$ cat config.mk
export PLATFORM = ihp-sg13g2
export DESIGN_NAME = contador_programa
export DESIGN_NICKNAME = d
export VERILOG_FILES = /design/src/rtl/contador_programa.sv
export SDC_FILE = /design/constraint.sdc
export NUM_CORES = 1
export LEC_CHECK = 0
export BUFFER_PORTS_ARGS = -buffer_cell sg13g2_buf_4
export CAP_MARGIN = 10
export CORE_AREA = 18 18 143 239
export CTS_CLUSTER_DIAMETER = 50
export DETAILED_ROUTE_END_ITERATION = 12
export DIE_AREA = 0 0 161 257
export PLACE_DENSITY = 0.55
export SYNTH_ARGS = -nofsm -noshare
export SYNTH_HDL_FRONTEND = slang
export SYNTH_SLANG_ARGS = --single-unit
$ cat constraint.sdc
create_clock -name clk -period 4.2 [get_ports clk]
set_clock_uncertainty 0.2 [all_clocks]
set_input_delay 0 -clock clk [delete_from_list [all_inputs] [get_ports clk]]
set_output_delay 0 -clock clk [all_outputs]
set_load 0.02 [all_outputs]
$ cat src/rtl/contador_programa.sv
// contador_programa: 32-bit program counter with SEQ/JUMP/BRANCH/JR/LOAD/HOLD next-address select.
// Define CONTADOR_PROGRAMA_ALIGN_EN to force JR/LOAD targets and RESET_ADDR to word alignment.
module contador_programa #(
  parameter logic [31:0] RESET_ADDR = 32'h0000_0000
) (
  input  logic        clk,
  input  logic        rst,
  output logic [31:0] pc,
  input  logic [2:0]  pc_control,
  input  logic [25:0] jump_address,
  input  logic [15:0] branch_offset,
  input  logic [31:0] reg_address,
  input  logic [31:0] pc_in
);
`ifdef CONTADOR_PROGRAMA_ALIGN_EN
  localparam logic [31:0] TARGET_MASK = 32'hFFFF_FFFC;
`else
  localparam logic [31:0] TARGET_MASK = 32'hFFFF_FFFF;
`endif
  localparam logic [31:0] RESET_VAL = RESET_ADDR & TARGET_MASK;
  logic [31:0] pc_plus4;
  logic [31:0] branch_target;
  logic [31:0] next_pc;
  always_comb begin
    pc_plus4      = pc + 32'd4;
    branch_target = pc_plus4 + {{14{branch_offset[15]}}, branch_offset, 2'b00};
    next_pc = pc_control == 3'b000 ? pc_plus4 :
              pc_control == 3'b001 ? {pc_plus4[31:28], jump_address, 2'b00} :
              pc_control == 3'b010 ? branch_target :
              pc_control == 3'b011 ? reg_address & TARGET_MASK :
              pc_control == 3'b100 ? pc_in & TARGET_MASK :
                                     pc;
  end
  always_ff @(posedge clk or negedge rst)
    if (!rst) pc <= RESET_VAL;
    else      pc <= next_pc;
endmodule

# Word-level counts from Yosys, hierarchy flattened
# Index checks and enable logic that the tools add are counted.
word_totals:
  register_bits: 32
  latch_bits: 0
  mem_bits_rw: 0
  romBits: 0
  output_inout_bits: 32
  word_cells: 14
  n_memories: 0
classes:
  addsub: 2
  mul: 0
  div: 0
  order_cmp: 0
  n_eq_ne: 4
  shift: 0
  muxes: 5
  n_bitwise: 0
  n_reduce_logical: 2
op_table:
  columns: ["op", "n"]
  rows:
  - ["$mux 32", 5]
  - ["$add 32x3->32 const B", 1]
  - ["$add 32x32->32", 1]
  - ["$eq 3x2->1 const B", 2]
  - ["$reduce_bool 5->1", 1]
  - ["$eq 3x1->1 const B", 1]
  - ["$eq 3x3->1 const B", 1]
  - ["$logic_not 3->1", 1]

# Longest topological paths before layout
# Gate-level depths: netlist (run 1).
logic_depth:
  depth_word: 6
  ltp_mapped: 17
  ltp_nobuf: 12

# Worst setup path after synthesis (run 1)
# OpenSTA, ideal clock, no wires.
synth_path:
  kind: "reg-to-reg"
  from: "register pc[4]"
  to: "register pc[23]"
  arrival_ps: 2137
  path_slack_ps: 1729
  stages_incl_launch_ff: 18
  n_path_buf: 5
  period_less_slack_ps: 2471
  path_cell_list: "dfrbpq_1 -> buf_8 -> nand4_1 -> buf_4 -> nor4_2 -> and2_1 -> buf_2 -> a221oi_1 -> nor3_1 -> o21ai_1 -> a22oi_1 -> buf_4 -> buf_8 -> nand3_1 -> mux2_1 -> mux2_1 -> o21ai_1 -> nand4_1"
synth_between:
  elab_chain_len: 5
synth_lines:
  columns: ["item", "line_no", "text"]
  rows:
  - ["start: declaration", "8", "output logic [31:0] pc,"]
  - ["start signal: assignment", "36", "else pc <= next_pc;"]
  - ["$add 32x3->32 (*)", "25", "pc_plus4 = pc + 32'd4;"]
  - ["$add 32x32->32", "26", "branch_target = pc_plus4 + {{14{branch_offset[15]}}, branch_offset, 2'b00};"]
  - ["$mux 32", "29", "pc_control == 3'b010 ? branch_target :"]
  - ["$mux 32", "28", "pc_control == 3'b001 ? {pc_plus4[31:28], jump_address, 2'b00} :"]
  - ["$mux 32 (*)", "27", "next_pc = pc_control == 3'b000 ? pc_plus4 :"]
# Every way passes the cells marked *; elsewhere a longest branch is shown, timed or not.
# A chain may end at the register's enable or synchronous reset.

# Worst setup path in the final report (run 1)
layout_path:
  from: "register pc[2]"
  to: "register pc[22]"
# Same word-level chain as after synthesis.

==> results.sh, run 1 <==
export IMPL_dpl_worst_slack_ps=859
export IMPL_finalCritPeriodShare_pct=86.5
export IMPL_fillers=1790
export IMPL_critPathLaunchType="flop"
export IMPL_num_antenna_cells=0
export IMPL_cts_resized=0
export IMPL_wirelength_microns=32500
export IMPL_metal2_length_microns=17800
export IMPL_tap_cells=0
export IMPL_nets=1158
export IMPL_wl_per_cell_microns=31.1
export IMPL_whs_ps=14.1
export IMPL_cts_tree="built"
export IMPL_relSlewSlack_pct=77.3
export IMPL_synth_fp_nets=964
export IMPL_drtIter0Drc=490
export IMPL_ant_nets=0
export IMPL_antenna_found_initial=0
export IMPL_numCtsBuffers=9
export IMPL_maxUsedRoutingLayer="Metal5"
export IMPL_largest_register="pc"
export IMPL_wl_metal3_microns=12800
export IMPL_fin_tns_setup_ps=0
export IMPL_first_pass_iters=5
export IMPL_rsz0062_at_grt="no"
export IMPL_viasPerCell=6.63
export IMPL_syn_inst=853
export IMPL_fp_dieW_microns=161
export IMPL_worst_pin_slew_ps=570
export IMPL_grt_pass1_wl_microns=47800
export IMPL_required_ps=4060
export IMPL_synth_seq_cells=32
export IMPL_ir_worst_vdd_mv=1.93
export IMPL_core_area_sq_um=27300
export IMPL_setup_viol=0
export IMPL_synth_cell_types=36
export IMPL_start_util_pct=35.5
export IMPL_yosysSeqAreaShare_pct=16.2
export IMPL_grt_ovfl_total=0
export IMPL_critPathKind="flop to flop"
export IMPL_metal4WireLength_microns=1770
export IMPL_gp_congestion=0.539
export IMPL_drc=0
export IMPL_clkLatencyLatePin_ps=180
export IMPL_power_per_cell_area_nw_per_um2=129
export IMPL_areaGrowthSynthToFinish_pct=29.8
export IMPL_hold_viol=0
export IMPL_grt_usage_pct=10.4
export IMPL_largest_reg_flops=32
export IMPL_critPathMaxFanout=8
export IMPL_largest_registers="pc: 32 flops"
export IMPL_vias=6931
export IMPL_numPortBuffers=142
export IMPL_grt_pass1_vias=6554
export IMPL_die_area_sq_um=41400
export IMPL_dp_hpwl_microns=26600
export IMPL_htree_levels=3
export IMPL_root_buffer="buf_8"
export IMPL_netlist_area_sq_um=9670
export IMPL_ys_flop_type="dfrbpq_1"
export IMPL_path_clk_slew_ps=30
export IMPL_max_freq_mhz=275
export IMPL_cts_sinks=32
export IMPL_fin_ws_ps=565
export IMPL_row_count=58
export IMPL_post_route_min_period_ps=3630
export IMPL_die_height_microns=257
export IMPL_syn_area_per_cell_sq_um=11.3
export IMPL_maxCapViolations=0
export IMPL_drive_gt1_share_pct=15.7
export IMPL_io_pins=143
export IMPL_slew_violations=0
export IMPL_grt_max_degree=9
export IMPL_drv_fanout=0
export IMPL_cts_max_path_buffers=2
export IMPL_arrival_ps=3500
export IMPL_power_leakage_nw=981
export IMPL_yosys_warnings=1
export IMPL_cp_end_kind="flop"
export IMPL_status="completed"
export IMPL_min_path_type="input port to flop"
cell usage after synthesis (16+ instances only):
| master | count | area share (%) |
|---|---|---|
| a21o_1 | 17 | 2.2 |
| a21oi_1 | 72 | 6.8 |
| a221oi_1 | 33 | 5.0 |
| a22oi_1 | 39 | 4.4 |
| and2_1 | 16 | 1.5 |
| buf_1 | 68 | 5.1 |
| dfrbpq_1 | 32 | 16 |
| inv_1 | 45 | 2.5 |
| mux2_1 | 18 | 3.4 |
| nand2_1 | 81 | 6.1 |
| nand2b_1 | 23 | 2.2 |
| nand3_1 | 30 | 2.8 |
| nor2_1 | 66 | 5.0 |
| nor3_1 | 35 | 3.3 |
| o21ai_1 | 118 | 11 |
| xnor2_1 | 50 | 7.5 |
path summary, 6_finish.rpt:
| path | from | endpoint | slack [ps] | depth (start not counted) |
|---|---|---|---|---|
| max in group asynchronous | rst | pc[25] | 3020 | 4 |
| worst min register to register | pc[4] | pc[4] | 130 | 2 |
| min in group asynchronous | rst | pc[11] | 190 | 2 |
| worst min-delay path | reg_address[18] | pc[18] | 10 | 5 |
| worst max register to register | pc[2] | pc[22] | 570 | 15 |
| worst max-delay path | pc[2] | pc[22] | 570 | 15 |
layer usage:
layer,up-vias,global-route usage (%)
Metal5,-,0
Metal4,3,0.441
Metal2,3253,29.2
Metal3,252,13.9
Metal1,3423,-
power breakdown:
part | internal, mW | total [mW] | switching [mW]
registers | 0.479 | 0.532 | 0.0529
clock network | 0.157 | 0.258 | 0.100
logic | 0.385 | 0.829 | 0.443
total | 1.02 | 1.62 | 0.596
area by class of cell:
type | count | area, sq um | share of cell area, %
multi-input cells | 685 | 7060 | 56.3
flip-flops and latches | 32 | 1570 | 12.5
clock buffers | 9 | 212 | 1.69
repair buffers | 274 | 3460 | 27.6
inverters | 45 | 245 | 1.95
cells in the final DEF (no fill, tap or decap), types with 16 or more instances in the layout:
cell             n
buf_4          142
o21ai_1        118
buf_1           83
nand2_1         81
a21oi_1         72
nor2_1          66
xnor2_1         50
dlygate4sd3_1   49
inv_1           45
a22oi_1         39
nor3_1          35
a221oi_1        33
dfrbpq_1        32
nand3_1         30
nand2b_1        23
mux2_1          18
a21o_1          17
and2_1          16
critical path, stage by stage, from the launching register on:
cell and delay (ps):
dfrbpq_1 240, buf_1 190, and4_1 270, buf_1 170
buf_1 160, xnor2_1 80, a21oi_1 110, a221oi_1 150
a221oi_1 350, a22oi_1 320, buf_1 230, o21ai_1 260
xnor2_1 140, a221oi_1 180, o21ai_1 80, dlygate4sd3_1 380
kinds of logic after synthesis:
| group | after synthesis | synth area share, % |
|---|---|---|
| AO/OA/AOI/OAI | 280 | 29.6 |
| XOR/XNOR | 65 | 9.76 |
| buffers and inverters | 136 | 10.8 |
| flip-flops | 32 | 16.2 |
| multiplexers | 20 | 4.17 |
| AND/OR/NAND/NOR | 320 | 29.5 |
timing repair:
action                                 in CTS  in global routing
endpoints found under the hold margin      33                  0
hold buffers                               49                  0
setup buffers                               0                  0
through the flow:
step	utilization [%]	cell area [sq um]	total power, mW	std cells
2_1_floorplan	-	9670	1.06	853
3_3_place_gp	42.3	11500	1.31	987
3_5_place_dp	42.3	11500	1.31	987
4_1_cts	46.0	12500	1.62	1045
5_1_grt	46.0	12500	1.71	1045
6_report	46.0	12500	1.62	1045
No activity file was read; power rests on OpenSTA's default activity.
==> run 2: changes to the inputs <==
- BUFFER_PORTS_ARGS: -buffer_cell sg13g2_buf_4 -> not set
- CORE_AREA: 18 18 143 239 -> 18 18 155 260
- DIE_AREA: 0 0 161 257 -> 0 0 173 278
- DONT_BUFFER_PORTS: not set -> 1
- PLACE_DENSITY: 0.55 -> 0.42
- SLEW_MARGIN: not set -> 20
==> run 2 against run 1 <==
Final cell count shrank 11%. Combinational power shrank 10%. Non-clock buffer count shrank 116. Sequential power grew 3%. Hold slack lost 7.5 ps. First-iteration DRC count grew 31%. Register-to-register slack lost 160 ps. Sequential share of layout area grew 1.5 points. Critical path depth shrank 1. Final area shrank 11%.
==> results.sh, run 2 (synthesized netlist as in run 1, its figures left out) <==
export IMPL_start_util_pct=29.8
export IMPL_critPathKind="flop to flop"
export IMPL_post_route_min_period_ps=3790
export IMPL_largest_registers="pc: 32 flops"
export IMPL_hold_viol=0
export IMPL_required_ps=4080
export IMPL_final_cell_mix="118 x o21ai_1, 85 x dlygate4sd3_1, 81 x nand2_1, 72 x a21oi_1, 72 x buf_1"
export IMPL_worst_pin_slew_ps=609
export IMPL_ant_nets=0
export IMPL_path_clk_slew_ps=20
export IMPL_vias=6805
export IMPL_rr_startpoint="pc[5]"
export IMPL_largest_register="pc"
export IMPL_grt_usage_pct=9.56
export IMPL_dp_hpwl_microns=27000
export IMPL_fillers=2251
export IMPL_cts_sinks=32
export IMPL_timing_rr_end="pc[30]"
export IMPL_max_freq_mhz=264
export IMPL_critPathMaxFanout=7
export IMPL_place_area_sq_um=9290
export IMPL_power_leakage_nw=1370
export IMPL_slew_violations=0
export IMPL_cts_max_path_buffers=2
export IMPL_die_area_sq_um=48100
export IMPL_path_cells="and4_1 -> buf_1 -> nand4_1 -> buf_1 -> nor3_2 -> nand2_1 -> nor2_1 -> nand2_1 -> nor3_1 -> a21o_1 -> dlygate4sd3_1 -> a21oi_1 -> dlygate4sd3_1 -> nor4_1"
export IMPL_first_pass_iters=5
export IMPL_root_buffer="buf_8"
export IMPL_cpPeakStageDelay_ps=400
export IMPL_wirelength_microns=35400
export IMPL_core_area_sq_um=32500
export IMPL_drtIter0Drc=641
export IMPL_power_mw=1.71
export IMPL_drc=0
export IMPL_hold_depth=4
export IMPL_viasPerCell=7.33
export IMPL_min_delay_start="pc_control[2]"
export IMPL_reg2reg_slack_ps=410
export IMPL_critPathSlowestCell="dlygate4sd3_1"
export IMPL_min_path_type="input port to flop"
export IMPL_nets=1042
export IMPL_maxCapViolations=0
export IMPL_htree_levels=3
export IMPL_status="completed"
export IMPL_clkLatencyLatePin_ps=220
export IMPL_wl_per_cell_microns=38.2
export IMPL_setup_viol=0
export IMPL_gp_congestion=0.510
export IMPL_finalCritPeriodShare_pct=90.3
export IMPL_drv_fanout=0
export IMPL_antenna_found_initial=0
export IMPL_numPortBuffers=0
export IMPL_ir_worst_vdd_mv=2.39
export IMPL_holdPathEnd="pc[7]"
export IMPL_cts_resized=0
export IMPL_numCtsBuffers=9
export IMPL_layout_commonest_cell="o21ai_1"
export IMPL_cts_tree="built"
export IMPL_grt_max_degree=43
export IMPL_num_antenna_cells=0
export IMPL_grt_pass1_vias=6326
export IMPL_drive_gt1_share_pct=2.48
export IMPL_die_height_microns=278
export IMPL_largest_reg_flops=32
export IMPL_fp_dieW_microns=173
export IMPL_rsz0062_at_grt="no"
export IMPL_io_pins=143
export IMPL_cp_end_kind="flop"
export IMPL_r2r_cells=14
export IMPL_relSlewSlack_pct=75.7
export IMPL_grt_pass1_wl_microns=50300
export IMPL_power_per_cell_area_nw_per_um2=153
export IMPL_row_count=63
export IMPL_areaGrowthSynthToFinish_pct=15.7
export IMPL_tap_cells=0
export IMPL_arrival_ps=3670
export IMPL_fin_tns_setup_ps=0
export IMPL_design_area_sq_um=11200
export IMPL_critPathLaunchType="flop"
export IMPL_grt_ovfl_total=0
-- run 2: final cells by class --
type	count	area, sq um	area share [%]
multi-input combinational	685	7060	63.1
clock buffer	9	386	3.46
inverter	45	245	2.19
timing repair buffer	158	1930	17.2
sequential	32	1570	14.0
-- run 2: power breakdown --
part | switching, mW | internal, mW | total [mW]
clock network | 0.130 | 0.292 | 0.423
registers | 0.0680 | 0.480 | 0.548
logic | 0.411 | 0.333 | 0.744
-- run 2: repair_timing --
item | 4_1_cts | 5_1_grt
endpoints found under the hold margin | 64 | 0
hold buffers | 85 | 0
setup endpoints to repair | 0 | 1
setup buffers | 0 | 2
-- run 2: worst max path at each step --
stage                     startpoint  endpoint  slack [ps]  cells past startpoint
after floorplan                pc[4]    pc[23]        1730                     17
after global placement         pc[5]    pc[27]         850                     13
after detailed placement       pc[5]    pc[29]         790                     12
after CTS                      pc[5]    pc[17]         110                     15
after global routing           pc[5]    pc[27]         110                     14
final                          pc[5]    pc[30]         410                     14
-- run 2: critical path, delay by kind of cell (launching register included) --
kind                   cells  cell delay, ps
and+or+nand+nor            8            1780
buffers and inverters      4            1200
DFF                        1             300
AOI/OAI and AO/OA          2             160
-- run 2: routing by layer --
metal	routed length [microns]	vias up	GRT usage [%]
Metal2	19600	3289	27.5
Metal3	13600	321	12.3
Metal4	2260	2	0.396
Metal5	4	-	0
Metal1	-	3193	-
-- run 2: stage by stage --
step | hold WS (ps) | setup WS (ps) | std cells | utilization [%]
floorplan | -103 | 1730 | 853 | -
global placement | -80.6 | 851 | 820 | 28.6
detailed placement | -73.0 | 792 | 820 | 28.6
CTS | 3.98 | 109 | 914 | 34.1
global route | 30.5 | 110 | 929 | 34.4
finish | 6.64 | 406 | 929 | 34.4
==> run 3: changes to the inputs <==
- CORE_AREA: 18 18 155 260 -> 18 18 112 184
- DIE_AREA: 0 0 173 278 -> 0 0 130 202
- PLACE_DENSITY: 0.42 -> 0.8
==> run 3 against run 2 <==
The run now ends with hold timing unresolved. Worst setup slack got worse by 140 ps. Sequential power about the same. Global-route usage grew 6.4 points. Final area is 1.8% lower. Critical path type unchanged. Critical endpoint unchanged. Highest routed layer unchanged.
==> results.sh, run 3 (synthesized netlist as in run 1, its figures left out) <==
export IMPL_cts_sinks=32
export IMPL_grt_usage_pct=16.0
export IMPL_dp_hpwl_microns=22700
export IMPL_drc=0
export IMPL_fin_tns_setup_ps=0
export IMPL_min_path_type="input port to flop"
export IMPL_grt_pass1_vias=6532
export IMPL_design_area_sq_um=11000
export IMPL_grt_max_degree=43
export IMPL_drv_fanout=0
export IMPL_setup_viol=0
export IMPL_layout_commonest_cell="o21ai_1"
export IMPL_core_area_sq_um=15200
export IMPL_power_per_cell_area_nw_per_um2=142
export IMPL_cpPeakStageDelay_ps=420
export IMPL_path_clk_slew_ps=30
export IMPL_htree_levels=3
export IMPL_antenna_found_initial=0
export IMPL_cts_max_path_buffers=2
export IMPL_failed_checks="hold timing"
export IMPL_power_leakage_nw=341
export IMPL_viasPerCell=8.00
export IMPL_final_cell_mix="118 x o21ai_1, 82 x dlygate4sd3_1, 81 x nand2_1, 75 x buf_1, 72 x a21oi_1"
export IMPL_gp_congestion=0.597
export IMPL_nets=1042
export IMPL_cp_end_kind="flop"
export IMPL_die_height_microns=202
export IMPL_tap_cells=0
export IMPL_critPathKind="flop to flop"
export IMPL_drtIter0Drc=961
export IMPL_maxCapViolations=0
export IMPL_critPathSlowestCell="dlygate4sd3_1"
export IMPL_wirelength_microns=31400
export IMPL_root_buffer="buf_8"
export IMPL_relSlewSlack_pct=76.6
export IMPL_numCtsBuffers=9
export IMPL_start_util_pct=63.5
export IMPL_wl_per_cell_microns=33.8
export IMPL_place_area_sq_um=9310
export IMPL_max_freq_mhz=254
export IMPL_row_count=43
export IMPL_crit_path_frequent_cell="dlygate4sd3_1"
export IMPL_whs_ps=-4.67
export IMPL_vias=7433
export IMPL_ir_worst_vdd_mv=1.45
export IMPL_stdcell_count=929
export IMPL_io_pins=143
export IMPL_cts_tree="built"
export IMPL_finalCritPeriodShare_pct=93.6
export IMPL_first_pass_iters=5
export IMPL_cts_resized=0
export IMPL_path_cells="buf_1 -> and4_1 -> buf_1 -> nand4_1 -> buf_2 -> nor3_2 -> nand2_1 -> nor2_1 -> nand2_1 -> nor3_1 -> a21o_1 -> dlygate4sd3_1 -> a21oi_1 -> dlygate4sd3_1 -> nor4_1 -> dlygate4sd3_1"
export IMPL_drive_gt1_share_pct=2.48
export IMPL_slew_violations=0
export IMPL_largest_reg_flops=32
export IMPL_numPortBuffers=0
export IMPL_grt_pass1_wl_microns=47100
export IMPL_worst_pin_slew_ps=586
export IMPL_num_antenna_cells=0
export IMPL_arrival_ps=3790
export IMPL_hold_viol=1
export IMPL_grt_ovfl_total=0
export IMPL_critPathMaxFanout=8
export IMPL_dp_cells=822
export IMPL_largest_register="pc"
export IMPL_status="complete, but fails checks"
export IMPL_rsz0062_at_grt="no"
export IMPL_fp_dieW_microns=130
export IMPL_ant_nets=0
export IMPL_critPathLaunchType="flop"
export IMPL_die_area_sq_um=26300
export IMPL_required_ps=4060
export IMPL_final_util_pct=72.1
export IMPL_post_route_min_period_ps=3930
export IMPL_clkLatencyLatePin_ps=180
export IMPL_areaGrowthSynthToFinish_pct=13.6
export IMPL_largest_registers="pc: 32 flops"
## run 3: cell count changes in the layout (fill, tap and decap cells not counted), sizes merged
cell / change
dlygate4sd3: -3
buf: +3
## run 3: worst max-delay path, delay by kind of cell (launching register included)
kind | cells | cell delay, ps
compound gates | 2 | 180
flops | 1 | 250
simple gates | 8 | 1420
buf+inv | 6 | 1740
## run 3: routing by layer
layer / track usage, % / vias to the layer above / wire (microns)
Metal5: 0 / - / 120
Metal4: 5.96 / 21 / 6110
Metal1: - / 3200 / -
Metal2: 42.5 / 3372 / 14000
Metal3: 19.2 / 840 / 11200
## run 3: final timing paths
kind                           to     startpoint  cells past startpoint  slack, ps
setup reg to reg           pc[30]          pc[2]                     16        270
max in group asynchronous  pc[18]            rst                      3       3030
setup / recovery           pc[30]          pc[2]                     16        270
hold reg to reg             pc[4]          pc[4]                      2        130
min in group asynchronous  pc[24]            rst                      2        430
hold / removal             pc[10]  pc_control[1]                      4         -5
## run 3: final cells by class
type | count | area [sq um]
Inverter | 45 | 245
Timing Repair Buffer | 158 | 1890
Fill cell | 725 | 4240
Clock buffer | 9 | 212
Multi-Input combinational cell | 685 | 7060
Sequential cell | 32 | 1570
## run 3: report_power, final
group	total, mW	internal, mW	switching, mW
clock	0.261	0.157	0.104
sequential	0.545	0.479	0.0658
combinational	0.747	0.329	0.418
## run 3: repair_timing
action | 4_1_cts | 5_1_grt
endpoints found under the hold margin | 64 | 0
endpoints found under the setup margin | 0 | 1
hold buffers | 82 | 0
setup buffers | 0 | 3
## run 3: metrics by stage
stage | setup WS (ps) | total power [mW]
4_1_cts | 326 | 1.52
2_1_floorplan | 1730 | 1.06
5_1_grt | 12.7 | 1.63
3_5_place_dp | 822 | 1.15
6_report | 270 | 1.55
3_3_place_gp | 958 | 1.13
